<file path="src/rtl/vga_timing_pkg.sv">
// Shared VGA timing constants and the per-axis segment state type.
package vga_timing_pkg;

   localparam int CNT_W = 10;

   // 640x480 @ 60 Hz defaults
   localparam int H_ACTIVE_DEF = 640;
   localparam int H_FP_DEF     = 16;
   localparam int H_SYNC_DEF   = 96;
   localparam int H_BP_DEF     = 48;
   localparam int V_ACTIVE_DEF = 480;
   localparam int V_FP_DEF     = 10;
   localparam int V_SYNC_DEF   = 2;
   localparam int V_BP_DEF     = 33;

   localparam int H_TOT_DEF = H_ACTIVE_DEF + H_FP_DEF + H_SYNC_DEF + H_BP_DEF;
   localparam int V_TOT_DEF = V_ACTIVE_DEF + V_FP_DEF + V_SYNC_DEF + V_BP_DEF;

   // Sync windows: start inclusive, end exclusive
   localparam int H_SYNC_START_DEF = H_ACTIVE_DEF + H_FP_DEF;
   localparam int H_SYNC_END_DEF   = H_SYNC_START_DEF + H_SYNC_DEF;
   localparam int V_SYNC_START_DEF = V_ACTIVE_DEF + V_FP_DEF;
   localparam int V_SYNC_END_DEF   = V_SYNC_START_DEF + V_SYNC_DEF;

   // Level driven on hsync/vsync during the pulse (0 = negative sync)
   localparam logic SYNC_ACTIVE_DEF = 1'b0;

   // Segment of one axis; order follows the scan direction
   typedef enum logic [1:0] {
      AX_ACTIVE = 2'd0,
      AX_FRONT  = 2'd1,
      AX_SYNC   = 2'd2,
      AX_BACK   = 2'd3
   } axis_state_t;

endpackage

</file>
<file path="src/rtl/vga_timing_ctrl_if.sv">
// Timing bundle between the VGA timing controller and its consumers.
// There is no valid/ready handshake: en is a level qualifier that advances
// the timing by one pixel on each rising clk edge where it is high, and all
// other signals are registered outputs that are valid every cycle.
interface vga_timing_ctrl_if;
   import vga_timing_pkg::*;

   logic             en;
   logic [CNT_W-1:0] hcount;
   logic [CNT_W-1:0] vcount;
   logic             hsync;
   logic             vsync;
   logic             active;
   logic             line_tick;
   logic             frame_tick;
   logic             vblank;

   // Timing generator side
   modport master (
      input  en,
      output hcount, vcount, hsync, vsync, active, line_tick, frame_tick, vblank
   );

   // Consumer side (pixel-colour / game-state logic)
   modport slave (
      output en,
      input  hcount, vcount, hsync, vsync, active, line_tick, frame_tick, vblank
   );

endinterface

</file>
<file path="src/rtl/vga_axis_cnt.sv">
// One timing axis: wrapping counter plus ACTIVE->FRONT->SYNC->BACK segment FSM.
module vga_axis_cnt
   import vga_timing_pkg::*;
#(
   parameter int ACTIVE = H_ACTIVE_DEF,
   parameter int FP     = H_FP_DEF,
   parameter int SYNC   = H_SYNC_DEF,
   parameter int BP     = H_BP_DEF
) (
   input  logic             clk,
   input  logic             greset,
   input  logic             step_i,
   output logic [CNT_W-1:0] count_o,
   output axis_state_t      state_o,
   output axis_state_t      state_nxt_o,
   output logic             wrap_o,
   output logic             in_sync_o
);

   localparam int TOT = ACTIVE + FP + SYNC + BP;

   // Last count of each segment; the FSM leaves a segment when stepping past it
   localparam logic [CNT_W-1:0] END_ACTIVE = CNT_W'(ACTIVE - 1);
   localparam logic [CNT_W-1:0] END_FRONT  = CNT_W'(ACTIVE + FP - 1);
   localparam logic [CNT_W-1:0] END_SYNC   = CNT_W'(ACTIVE + FP + SYNC - 1);
   localparam logic [CNT_W-1:0] END_BACK   = CNT_W'(TOT - 1);

   logic [CNT_W-1:0] count_q, count_d;
   axis_state_t      state_q, state_d;

   assign wrap_o = (count_q == END_BACK);

   // Next count and next segment; both hold when not stepping
   always_comb begin
      count_d = count_q;
      state_d = state_q;
      if (step_i) begin
         count_d = wrap_o ? '0 : count_q + CNT_W'(1);
         case (state_q)
            AX_ACTIVE: if (count_q == END_ACTIVE) state_d = AX_FRONT;
            AX_FRONT:  if (count_q == END_FRONT)  state_d = AX_SYNC;
            AX_SYNC:   if (count_q == END_SYNC)   state_d = AX_BACK;
            AX_BACK:   if (count_q == END_BACK)   state_d = AX_ACTIVE;
         endcase
      end
   end

   // Counter and state register; reset parks on the last count of the frame
   always_ff @(posedge clk) begin
      if (greset) begin
         count_q <= END_BACK;
         state_q <= AX_BACK;
      end else begin
         count_q <= count_d;
         state_q <= state_d;
      end
   end

   assign count_o     = count_q;
   assign state_o     = state_q;
   assign state_nxt_o = state_d;
   assign in_sync_o   = (state_d == AX_SYNC);

endmodule

</file>
<file path="src/rtl/vga_timing_ctrl.sv">
// VGA timing generator: two axis counters plus registered sync/blank/tick decode.
module vga_timing_ctrl
   import vga_timing_pkg::*;
#(
   parameter int   H_ACTIVE    = H_ACTIVE_DEF,
   parameter int   H_FP        = H_FP_DEF,
   parameter int   H_SYNC      = H_SYNC_DEF,
   parameter int   H_BP        = H_BP_DEF,
   parameter int   V_ACTIVE    = V_ACTIVE_DEF,
   parameter int   V_FP        = V_FP_DEF,
   parameter int   V_SYNC      = V_SYNC_DEF,
   parameter int   V_BP        = V_BP_DEF,
   parameter logic SYNC_ACTIVE = SYNC_ACTIVE_DEF
) (
   input  logic                clk,
   input  logic                greset,
   vga_timing_ctrl_if.master   vga,
   output axis_state_t         h_state_o,
   output axis_state_t         v_state_o,
   output logic                frame_end_o
);

   localparam int H_TOT = H_ACTIVE + H_FP + H_SYNC + H_BP;
   localparam int V_TOT = V_ACTIVE + V_FP + V_SYNC + V_BP;
   localparam logic [CNT_W-1:0] V_LAST_ACTIVE = CNT_W'(V_ACTIVE - 1);

   if (H_TOT > 1024 || V_TOT > 1024) begin : g_size_check
      $error("vga_timing_ctrl: H_TOT/V_TOT exceed the 10-bit counters");
   end

   logic [CNT_W-1:0] h_count, v_count;
   axis_state_t      h_state_nxt, v_state_nxt;
   logic             h_wrap, v_wrap, h_in_sync, v_in_sync, v_step;

   // The vertical axis advances on the last pixel of each line
   assign v_step = vga.en & h_wrap;

   vga_axis_cnt #(.ACTIVE(H_ACTIVE), .FP(H_FP), .SYNC(H_SYNC), .BP(H_BP)) u_h_axis (
      .clk        (clk),
      .greset     (greset),
      .step_i     (vga.en),
      .count_o    (h_count),
      .state_o    (h_state_o),
      .state_nxt_o(h_state_nxt),
      .wrap_o     (h_wrap),
      .in_sync_o  (h_in_sync)
   );

   vga_axis_cnt #(.ACTIVE(V_ACTIVE), .FP(V_FP), .SYNC(V_SYNC), .BP(V_BP)) u_v_axis (
      .clk        (clk),
      .greset     (greset),
      .step_i     (v_step),
      .count_o    (v_count),
      .state_o    (v_state_o),
      .state_nxt_o(v_state_nxt),
      .wrap_o     (v_wrap),
      .in_sync_o  (v_in_sync)
   );

   logic hsync_q, hsync_d, vsync_q, vsync_d, active_q, active_d;
   logic line_tick_q, line_tick_d, frame_tick_q, frame_tick_d, vblank_q, vblank_d;

   // Decode from the next axis states so outputs land in the same cycle as the counts
   always_comb begin
      hsync_d      = h_in_sync ? SYNC_ACTIVE : ~SYNC_ACTIVE;
      vsync_d      = v_in_sync ? SYNC_ACTIVE : ~SYNC_ACTIVE;
      active_d     = (h_state_nxt == AX_ACTIVE) && (v_state_nxt == AX_ACTIVE);
      vblank_d     = (v_state_nxt != AX_ACTIVE);
      // Ticks only fire on an enabled step, so a stalled cycle never repeats them
      line_tick_d  = vga.en & h_wrap;
      frame_tick_d = line_tick_d & (v_count == V_LAST_ACTIVE);
   end

   // Output registers; reset values equal the decode of the last pixel of a frame
   always_ff @(posedge clk) begin
      if (greset) begin
         hsync_q      <= ~SYNC_ACTIVE;
         vsync_q      <= ~SYNC_ACTIVE;
         active_q     <= 1'b0;
         vblank_q     <= 1'b1;
         line_tick_q  <= 1'b0;
         frame_tick_q <= 1'b0;
      end else begin
         hsync_q      <= hsync_d;
         vsync_q      <= vsync_d;
         active_q     <= active_d;
         vblank_q     <= vblank_d;
         line_tick_q  <= line_tick_d;
         frame_tick_q <= frame_tick_d;
      end
   end

   assign vga.hcount     = h_count;
   assign vga.vcount     = v_count;
   assign vga.hsync      = hsync_q;
   assign vga.vsync      = vsync_q;
   assign vga.active     = active_q;
   assign vga.vblank     = vblank_q;
   assign vga.line_tick  = line_tick_q;
   assign vga.frame_tick = frame_tick_q;
   assign frame_end_o    = h_wrap & v_wrap;

endmodule

</file>
<file path="src/flat_wrapper.sv">
// flat-port wrapper written by rule: the top's interface ports become plain ports
module vga_timing_ctrl_flat import vga_timing_pkg::*;
#(
   parameter int   H_ACTIVE    = H_ACTIVE_DEF,
   parameter int   H_FP        = H_FP_DEF,
   parameter int   H_SYNC      = H_SYNC_DEF,
   parameter int   H_BP        = H_BP_DEF,
   parameter int   V_ACTIVE    = V_ACTIVE_DEF,
   parameter int   V_FP        = V_FP_DEF,
   parameter int   V_SYNC      = V_SYNC_DEF,
   parameter int   V_BP        = V_BP_DEF,
   parameter logic SYNC_ACTIVE = SYNC_ACTIVE_DEF
)
  (clk, greset, h_state_o, v_state_o, frame_end_o, vga_en, vga_hcount, vga_vcount, vga_hsync, vga_vsync, vga_active, vga_line_tick, vga_frame_tick, vga_vblank);
  vga_timing_ctrl_if vga_i ();
  input  logic clk;
  input  logic greset;
  output axis_state_t h_state_o;
  output axis_state_t v_state_o;
  output logic frame_end_o;
  input wire logic [$bits(vga_i.en)-1:0] vga_en;
  output wire logic [$bits(vga_i.hcount)-1:0] vga_hcount;
  output wire logic [$bits(vga_i.vcount)-1:0] vga_vcount;
  output wire logic [$bits(vga_i.hsync)-1:0] vga_hsync;
  output wire logic [$bits(vga_i.vsync)-1:0] vga_vsync;
  output wire logic [$bits(vga_i.active)-1:0] vga_active;
  output wire logic [$bits(vga_i.line_tick)-1:0] vga_line_tick;
  output wire logic [$bits(vga_i.frame_tick)-1:0] vga_frame_tick;
  output wire logic [$bits(vga_i.vblank)-1:0] vga_vblank;
  assign vga_i.en = vga_en;
  assign vga_hcount = vga_i.hcount;
  assign vga_vcount = vga_i.vcount;
  assign vga_hsync = vga_i.hsync;
  assign vga_vsync = vga_i.vsync;
  assign vga_active = vga_i.active;
  assign vga_line_tick = vga_i.line_tick;
  assign vga_frame_tick = vga_i.frame_tick;
  assign vga_vblank = vga_i.vblank;
  vga_timing_ctrl #(.H_ACTIVE(H_ACTIVE), .H_FP(H_FP), .H_SYNC(H_SYNC), .H_BP(H_BP), .V_ACTIVE(V_ACTIVE), .V_FP(V_FP), .V_SYNC(V_SYNC), .V_BP(V_BP), .SYNC_ACTIVE(SYNC_ACTIVE)) u_core (.clk(clk), .greset(greset), .vga(vga_i), .h_state_o(h_state_o), .v_state_o(v_state_o), .frame_end_o(frame_end_o));
endmodule
</file>
<file path="config.mk">
export PLATFORM = ihp-sg13g2
export DESIGN_NAME = vga_timing_ctrl_flat
export DESIGN_NICKNAME = d
export VERILOG_FILES = /design/src/rtl/vga_timing_pkg.sv /design/src/rtl/vga_timing_ctrl_if.sv /design/src/rtl/vga_axis_cnt.sv /design/src/rtl/vga_timing_ctrl.sv /design/src/flat_wrapper.sv
export SDC_FILE = /design/constraint.sdc
export NUM_CORES = 1
export LEC_CHECK = 0
export ABC_AREA = 1
export BUFFER_PORTS_ARGS = -buffer_cell sg13g2_buf_2
export CORE_MARGIN = 22
export CORE_UTILIZATION = 50
export CTS_CLUSTER_DIAMETER = 40
export DETAILED_ROUTE_END_ITERATION = 16
export PLACE_DENSITY = 0.81
export SLEW_MARGIN = 20
export SYNTH_ARGS = -nofsm -noshare
export SYNTH_HDL_FRONTEND = slang
export SYNTH_SLANG_ARGS = --single-unit
</file>
<file path="constraint.sdc">
create_clock -name clk -period 1.1 [get_ports clk]
set_input_delay 0.22 -clock clk [delete_from_list [all_inputs] [get_ports clk]]
set_output_delay 0.22 -clock clk [all_outputs]
set_load 0.03 [all_outputs]
</file>
Yosys cells after proc, flatten, opt, wreduce, memory -nomap -nowiden
Index checks and enable logic that the tools add are counted.

storage, ports and cells
  flip-flop bits (word level) = 30
  bits of input ports = 3
  output and inout port bits = 31
  logic and storage cells = 53

cells by class
  add/subtract/negate cells = 2
  eq/ne operators = 16
  mux-type cells = 16
  bitwise operators = 3
  reduce and logical (&&, ||, !) cells = 6

operators with widths
  cell                                                              count
  10-bit == test, second input constant                             5
  10-bit by 9-bit == test with 1-bit output, second input constant  3
  10-bit by 1-bit adder with 10-bit output, second input constant   2
  10-bit 2-to-1 mux                                                 2
  2-bit 2-to-1 mux                                                  10
  2-bit one-hot mux with 4 select lines                             2
  2-bit == test, second input constant                              6
  2-bit logical NOT                                                 4
  2-bit by 1-bit == test with 1-bit output, second input constant   2
  1-bit AND                                                         3
  1-bit 2-to-1 mux                                                  2
  2-bit nonzero test                                                1
  1-bit logical AND                                                 1

Longest topological paths before layout
Gate-level depths: netlist of the first run.

  depth after elaboration = 6
  depth in mapped cells = 12
  gate-level depth less buffers = 12

By module
From an unflattened synthesis of the first run, not the netlist that was laid out.

second synthesis, totals
  cells, all modules = 240
  area total of the unflattened synthesis = 3157.1 µm²

by module, submodules not included
  module                           times used  cells each  area each (µm²)  sequential area each (µm²)
  vga_axis_cnt at u_core.u_v_axis  1           111         1371.7           587.9
  vga_axis_cnt at u_core.u_h_axis  1           99          1290.0           587.9
  vga_timing_ctrl                  1           30          495.3            293.9

Worst setup path after synthesis of the first run
No wires, ideal clock.

  path kind = register -> register
  start = register u_core.u_h_axis.count_q[0], in the netlist u_core.u_h_axis.count_o[0]
  end = register u_core.u_v_axis.count_q[3], in the netlist u_core.u_v_axis.count_o[3]
  setup time = 0.126 ns
  arrival = 1.106 ns
  required time = 0.974 ns
  setup slack = -0.133 ns
  stages on the path, launching flop included = 10
  path buffers = 0
  clock period less this slack = 1.233 ns
  cell sequence = dfrbpq_1 > nand2_1 > nor2_2 > inv_2 > nor2_2 > nand2_1 > nor2_1 > nand2_1 > o21ai_1 > o21ai_1

on the way
  longest elaborated chain between the ends = 2

ends and longest elaborated chain
  element                   RTL line               text
  start: declaration        vga_axis_cnt.sv:28     logic [CNT_W-1:0] count_q, count_d;
  start signal: assignment  vga_axis_cnt.sv:54     count_q <= count_d;
  10-bit == test            vga_axis_cnt.sv:31     assign wrap_o = (count_q == END_BACK);
  1-bit AND                 vga_timing_ctrl.sv:36  assign v_step = vga.en & h_wrap;
  end signal: assignment    vga_axis_cnt.sv:54
  end: declaration          vga_axis_cnt.sv:28

No other way between the ends.
A chain may end at the register's enable or synchronous reset.

Worst setup path in the final report of the first run
  start = register u_core.u_v_axis.count_q[1], in the netlist u_core.u_v_axis.count_o[1]
  end = output port frame_end_o

on the way
  longest elaborated chain between the ends = 2

ends and longest elaborated chain
  element           RTL line                text
  10-bit == test    vga_axis_cnt.sv:31
  1-bit AND         vga_timing_ctrl.sv:101  assign frame_end_o = h_wrap & v_wrap;
  end: declaration  flat_wrapper.sv:20      output logic frame_end_o;

No other way between the ends.

==> out/metrics.csv, run 1 <==
stage;metric;value;unit
run_status;run_status;complete, but fails checks;
pwr;power.share.combinational;24.8;%
die;floorplan.die_area;15000;um^2
yosys;synth.cell_area;3080;um^2
detailed_routing;drt_pass1_iterations;4;
yosys;netlist.area_leader.share;47.8;%
clock_network;htree_num_levels;3;
detailed_routing;drt-wirelength-per-cell;18.9;um
detailed_routing;post-route-drc-count;0;
pwr;internal_power;2.17;mW
timing;finalSetupViolations;12;
setup_path;worst-path-max-fanout;2;
timing;max_freq;816;MHz
place;numPortBuffers;33;
global_route;grt_usage;6.36;%
detailed_routing;metal2_length;3.69;mm
yosys;post_synth_main_area_contributors;sg13g2_dfrbpq_1 (48%), sg13g2_nand2_1 (13%), sg13g2_nor2_1 (7.5%);
cells_and_area;drive_above_1_share;35.0;%
global_route;vias_in_the_first_global_route;1796;
place;pre_cts_ws;-0.0163;ns
global_route;maximum_number_of_pins_on_one_net_before_global_route_repair;9;
detailed_routing;wirelength;6.79;mm
place;hpwlAfterDp;5.02;mm
die;i_o_pin_cnt;34;
die;start_util;52.0;%
global_route;gr-total-overflow;0;
detailed_routing;wl_metal3;2.74;mm
yosys;synth-seq-cells;30;
cells_and_area;area_growth_syn_to_layout;43.8;%
global_route;wire_length_of_the_first_global_routing_pass;10.7;mm
global_route;antenna_violations_before_repair;0;
setup_path;critPathLaunchType;flop;
pwr;leakage;120;nW
place;detailed_place.area;3860;um^2
setup_path;cp.required;0.88;ns
pwr;clock_power_share;21.0;%
yosys;yosys.cell_types.count;22;
place;place_congestion;0.485;
timing;finalHoldViolCount;0;
timing;final.setup.worst_slack;-0.126;ns
clock_network;clk_path_buf_depth;2;
timing;hold_slack;0.162;ns
cells_and_area;final_net_count;359;
yosys;postSynthCellCount;229;
detailed_routing;routed-via-count;1804;
setup_path;crit_path_start;u_core.u_v_axis.count_o[1];
setup_path;critPathArrivalTime;1.01;ns
clock_network;cts_tree;done;
clock_network;clk_pin_slew;0.04;ns
setup_path;rr_startpoint;u_core.u_h_axis.count_o[7];
yosys;post_synth.cell_area_avg;13.4;um^2
worst_hold_path;hold_path.startpoint;greset;
timing;period_share;111;%
yosys;ys.warnings.count;1;
timing;slew_headroom;93.6;%
pwr;share_seq_of_total_power;54.2;%
detailed_routing;wl_metal4;362;um
pwr;switching_share;25.7;%
setup_path;worstSetupPathType;reg -> out;
cells_and_area;stdcell_area;4430;um^2
die;die_w;122;um
timing;slew_at_the_pin_closest_to_its_max_slew_limit;0.159;ns
cells_and_area;antenna_cells_inserted;0;
die;fp.dieH;122;um
pwr;vdd_ir_drop_max;0.00695;V
yosys;synth_area_leader_cell;sg13g2_dfrbpq_1;
clock_network;cts_sink_cnt;30;
setup_path;crit_path_end_kind;output port;
clock_network;ctsRootBufferMaster;sg13g2_buf_4;
detailed_routing;ant_nets;0;
clock_network;cts_buffers;9;
yosys;synth.yosys.seq_area_share;47.8;%
timing;fin_skew;0.00689;ns
detailed_routing;detail_route.vias_per_cell;5.01;
place;placed_cells_incl_taps;324;
clock_network;cts_hold_buf;0;
pwr;switchingPower;0.752;mW
die;core_area;5910;um^2
run_status;violated_checks;setup timing;
timing;fanout_violations;0;
timing;unrepaired_setup_endpoints_after_global_routing;true;
die;placement_rows;20;
die;tapcell.inserted;0;
timing;slew_viol_final;0;
worst_hold_path;worst_hold_path_type;in -> reg;
cells_and_area;finish.utilization;74.8;%
timing;min_period;1.23;ns
clock_network;insertion_delay;0.22;ns
run;cap_violations;0;
detailed_routing;dr.first_iter.drc_count;95;
pwr;power.density;661;nW/um^2
cells_and_area;layout.cells.non_filler;360;
[worst max-delay path: stages, from the launching register on]
cell             delay, ns
sg13g2_dfrbpq_2       0.19
sg13g2_nor2_2         0.07
sg13g2_nand3_1        0.10
sg13g2_nor2_2         0.08
sg13g2_nand2_2        0.07
sg13g2_buf_2          0.09
sg13g2_nor2_2         0.09
sg13g2_buf_8          0.10
[per-layer routing]
layer | share of wire [%] | global-route usage (%)
Metal3 | 40 | 9.03
Metal2 | 54 | 17.4
Metal5 | 0 | 0
Metal4 | 5.3 | 0.0927
[final cells by class]
type	instances	area [um^2]
Clock inverter	2	10.9
Multi-Input combinational cell	168	1600
Fill cell	275	1490
Tie cell	30	218
Timing Repair Buffer	89	773
Sequential cell	30	1500
Clock buffer	13	160
Inverter	28	167
[cells in the mapped netlist]
library cell / n
sg13g2_nand3b_1: 1
sg13g2_nor2_1: 32
sg13g2_nand3_1: 17
sg13g2_inv_1: 26
sg13g2_nand2_2: 3
sg13g2_nor3_2: 1
sg13g2_a21oi_1: 11
sg13g2_nor2b_2: 2
sg13g2_nand4_1: 4
sg13g2_inv_2: 2
sg13g2_nor2_2: 3
sg13g2_and2_1: 1
sg13g2_dfrbpq_1: 30
sg13g2_nand2_1: 54
sg13g2_o21ai_1: 12
sg13g2_nor2b_1: 7
sg13g2_buf_1: 2
sg13g2_nand2b_1: 3
sg13g2_a21o_1: 1
sg13g2_tiehi: 1
sg13g2_nor3_1: 12
sg13g2_xnor2_1: 4
[power by group through the flow]
stage | logic [mW] | registers (mW) | clock network, mW
global placement | 0.584 | 1.59 | 0
detailed placement | 0.594 | 1.59 | 0
global route | 0.792 | 1.59 | 0.691
CTS | 0.663 | 1.58 | 0.637
finish | 0.724 | 1.58 | 0.614
floorplan | 0.295 | 1.67 | 0
[path summary, 6_finish.rpt]
| kind | endpoint | slack, ns | cells after the start |
|---|---|---|---|
| max | frame_end_o | -0.13 | 7 |
| min | u_core.u_h_axis.count_o[6] | 0.16 | 2 |
| max reg2reg | u_core.u_v_axis.count_o[5] | -0.06 | 9 |
| min reg2reg | u_core.u_v_axis.count_o[4] | 0.30 | 2 |
[timing repair]
action,in CTS,in global routing
endpoints found under the hold margin,0,0
setup endpoints to repair,11,22
setup buffers,15,10
pin swaps,14,17
gates resized for setup,21,36
[cell families after synthesis]
kind of cell / synth area share (%)
other: 0.236
AOI/OAI and AO/OA: 7.19
buffers and inverters: 5.54
xor gates and xnor gates: 1.89
and+or+nand+nor: 37.4
DFF: 47.8
[sequential cells by signal (all words and copies together), names as in the netlist]
name                     flops
u_core.vga.vblank            1
u_core.u_v_axis.count_o     10
u_core.u_h_axis.count_o     10
u_core.vga.hsync             1
u_core.vga.frame_tick        1
u_core.vga.line_tick         1
u_core.vga.vsync             1
u_core.u_v_axis.state_o      2
u_core.u_h_axis.state_o      2
u_core.vga.active            1
[cell usage in the layout, fill, tap and decap left out, types with 5 or more instances in the layout]
cell type,n
sg13g2_a21oi_1,9
sg13g2_buf_1,45
sg13g2_buf_2,44
sg13g2_buf_4,11
sg13g2_dfrbpq_1,15
sg13g2_dfrbpq_2,15
sg13g2_inv_1,24
sg13g2_inv_2,5
sg13g2_nand2_1,34
sg13g2_nand2_2,23
sg13g2_nand3_1,17
sg13g2_nor2_1,24
sg13g2_nor2_2,11
sg13g2_nor2b_1,5
sg13g2_nor3_1,5
sg13g2_nor3_2,8
sg13g2_o21ai_1,12
sg13g2_tiehi,30
[through the flow]
step / power [mW] / setup TNS [ns]
after floorplan: 1.97 / -0.0127
after global placement: 2.18 / -0.0102
after detailed placement: 2.19 / -0.0431
after CTS: 2.88 / -0.183
after global routing: 3.07 / -1.86
final: 2.92 / -0.365
Note: power is estimated with default switching activity, not from simulation.
==> inputs of run 2 (changes only) <==
==> constraint.sdc (replaced) <==
create_clock -name clk -period 1.1 [get_ports clk]
set_input_delay 0.11 -clock clk [delete_from_list [all_inputs] [get_ports clk]]
set_output_delay 0.11 -clock clk [all_outputs]
set_load 0.03 [all_outputs]
==> out/metrics.csv, run 2 (synthesized netlist as in run 1, its figures left out) <==
stage;metric;value;unit
run_status;run_status;complete, but fails checks;
run_status;violated_checks;setup timing;
timing;min_period;1.15;ns
setup_path;critical-path-top-cell-by-count;sg13g2_nand2_2;
timing;finalSetupViolations;9;
clock_network;cts_buffers;9;
detailed_routing;detail_route.vias_per_cell;5.14;
detailed_routing;wirelength;6.67;mm
setup_path;worstPathBufferInverterCount;3;
cells_and_area;final_net_count;357;
detailed_routing;routed-via-count;1841;
run;cap_violations;0;
global_route;wire_length_of_the_first_global_routing_pass;10.3;mm
cells_and_area;area_growth_syn_to_layout;41.7;%
place;numPortBuffers;33;
worst_hold_path;worst_hold_path_type;in -> reg;
setup_path;worstSetupPathType;reg -> reg;
pwr;leakage;124;nW
setup_path;worst-path-max-fanout;2;
cells_and_area;final_common_cell;sg13g2_buf_1;
place;hpwlAfterDp;4.85;mm
cells_and_area;antenna_cells_inserted;0;
pwr;vdd_ir_drop_max;0.00588;V
setup_path;path_cells;nand2_2 > nor2_2 > inv_2 > nor2_2 > buf_2 > nand2_2 > buf_1 > nand2_1 > nand2_1 > a21oi_1 > nand2_2 > nor3_2;
global_route;grt_usage;6.02;%
detailed_routing;dr.first_iter.drc_count;79;
setup_path;cp_slowest_stage_delay;0.19;ns
die;floorplan.die_area;15000;um^2
setup_path;cp_delay_by_family_top;simple AND/OR/NAND/NOR gates;
global_route;antenna_violations_before_repair;0;
timing;final.setup.worst_slack;-0.0515;ns
cells_and_area;drive_above_1_share;31.6;%
clock_network;clk_path_buf_depth;2;
global_route;gr-total-overflow;0;
clock_network;ctsRootBufferMaster;sg13g2_buf_4;
timing;slew_viol_final;0;
clock_network;clk_pin_slew;0.04;ns
timing;slew_at_the_pin_closest_to_its_max_slew_limit;0.197;ns
timing;hold_slack;0.0560;ns
die;core_area;5910;um^2
setup_path;critPathArrivalTime;1.25;ns
timing;period_share;105;%
detailed_routing;drt-wirelength-per-cell;18.6;um
place;detailed_place.area;3870;um^2
die;die_w;122;um
clock_network;cts_tree;done;
clock_network;cts_hold_buf;0;
cells_and_area;stdcell_area;4360;um^2
setup_path;slowest_stage_cell_crit_path;sg13g2_dfrbpq_2;
clock_network;cts_sink_cnt;30;
place;place_congestion;0.484;
timing;slew_headroom;92.1;%
die;tapcell.inserted;0;
die;fp.dieH;122;um
global_route;vias_in_the_first_global_route;1799;
timing;unrepaired_setup_endpoints_after_global_routing;true;
setup_path;critPathLaunchType;flop;
cells_and_area;commonest_non_fill_non_tap_cells_in_the_layout;sg13g2_buf_1 (51), sg13g2_nand2_1 (41), sg13g2_buf_2 (39), sg13g2_tiehi (30), sg13g2_nor2_1 (25);
detailed_routing;post-route-drc-count;0;
setup_path;crit_path_end_kind;flop;
timing;tns;-0.226;ns
pwr;power.density;668;nW/um^2
global_route;maximum_number_of_pins_on_one_net_before_global_route_repair;9;
die;start_util;52.0;%
timing;max_freq;868;MHz
place;pre_cts_ws;-0.0131;ns
clock_network;htree_num_levels;3;
die;i_o_pin_cnt;34;
setup_path;cp.required;1.19;ns
die;placement_rows;20;
timing;fin_skew;0.0105;ns
timing;finalHoldViolCount;0;
timing;fanout_violations;0;
detailed_routing;ant_nets;0;
detailed_routing;drt_pass1_iterations;4;
clock_network;insertion_delay;0.22;ns
## run 2: layer usage
layer	vias up	track usage (%)	wire [um]
Metal5	-	0	0
Metal4	0	0	431
Metal3	76	9.30	2690
Metal2	786	15.6	3540
Metal1	979	-	-
## run 2: final timing paths
check / from / slack [ns] / cells after the start / endpoint
min reg2reg: u_core.u_v_axis.count_o[4] / 0.30 / 2 / u_core.u_v_axis.count_o[4]
min: greset / 0.06 / 2 / u_core.u_h_axis.count_o[7]
max: u_core.u_h_axis.count_o[0] / -0.05 / 12 / u_core.vga.active
max reg2reg: u_core.u_h_axis.count_o[0] / -0.05 / 12 / u_core.vga.active
## run 2: worst register-to-register path: stages (launching register included)
cell and delay [ns]:
sg13g2_dfrbpq_2 0.19, sg13g2_nand2_2 0.06, sg13g2_nor2_2 0.06, sg13g2_inv_2 0.04, sg13g2_nor2_2 0.08, sg13g2_buf_2 0.10
sg13g2_nand2_2 0.07, sg13g2_buf_1 0.09, sg13g2_nand2_1 0.03, sg13g2_nand2_1 0.05, sg13g2_a21oi_1 0.12, sg13g2_nand2_2 0.08
sg13g2_nor3_2 0.06
## run 2: area by class of cell
type	count	area, um^2
Inverter	28	171
Timing Repair Buffer	87	719
Multi-Input combinational cell	168	1590
Fill cell	276	1550
Clock buffer	13	160
Tie cell	30	218
Clock inverter	2	10.9
Sequential cell	30	1500
## run 2: stage by stage
| step | power [mW] | util [%] | cells |
|---|---|---|---|
| 6_report | 2.91 | 73.7 | 358 |
| 2_1_floorplan | 1.97 | - | 258 |
| 5_1_grt | 3.05 | 73.7 | 358 |
| 4_1_cts | 2.85 | 69.7 | 343 |
| 3_3_place_gp | 2.18 | 65.4 | 325 |
| 3_5_place_dp | 2.19 | 65.4 | 325 |
## run 2: report_power, final
| group | switching, mW | internal (mW) |
|---|---|---|
| sequential | 0.0477 | 1.53 |
| clock | 0.275 | 0.345 |
| combinational | 0.429 | 0.281 |
## run 2: repair_timing
action / CTS / global route
setup endpoints to repair: 6 / 21
gates cloned: 0 / 0
pin swaps: 8 / 17
setup buffers: 5 / 15
resized for setup: 15 / 32
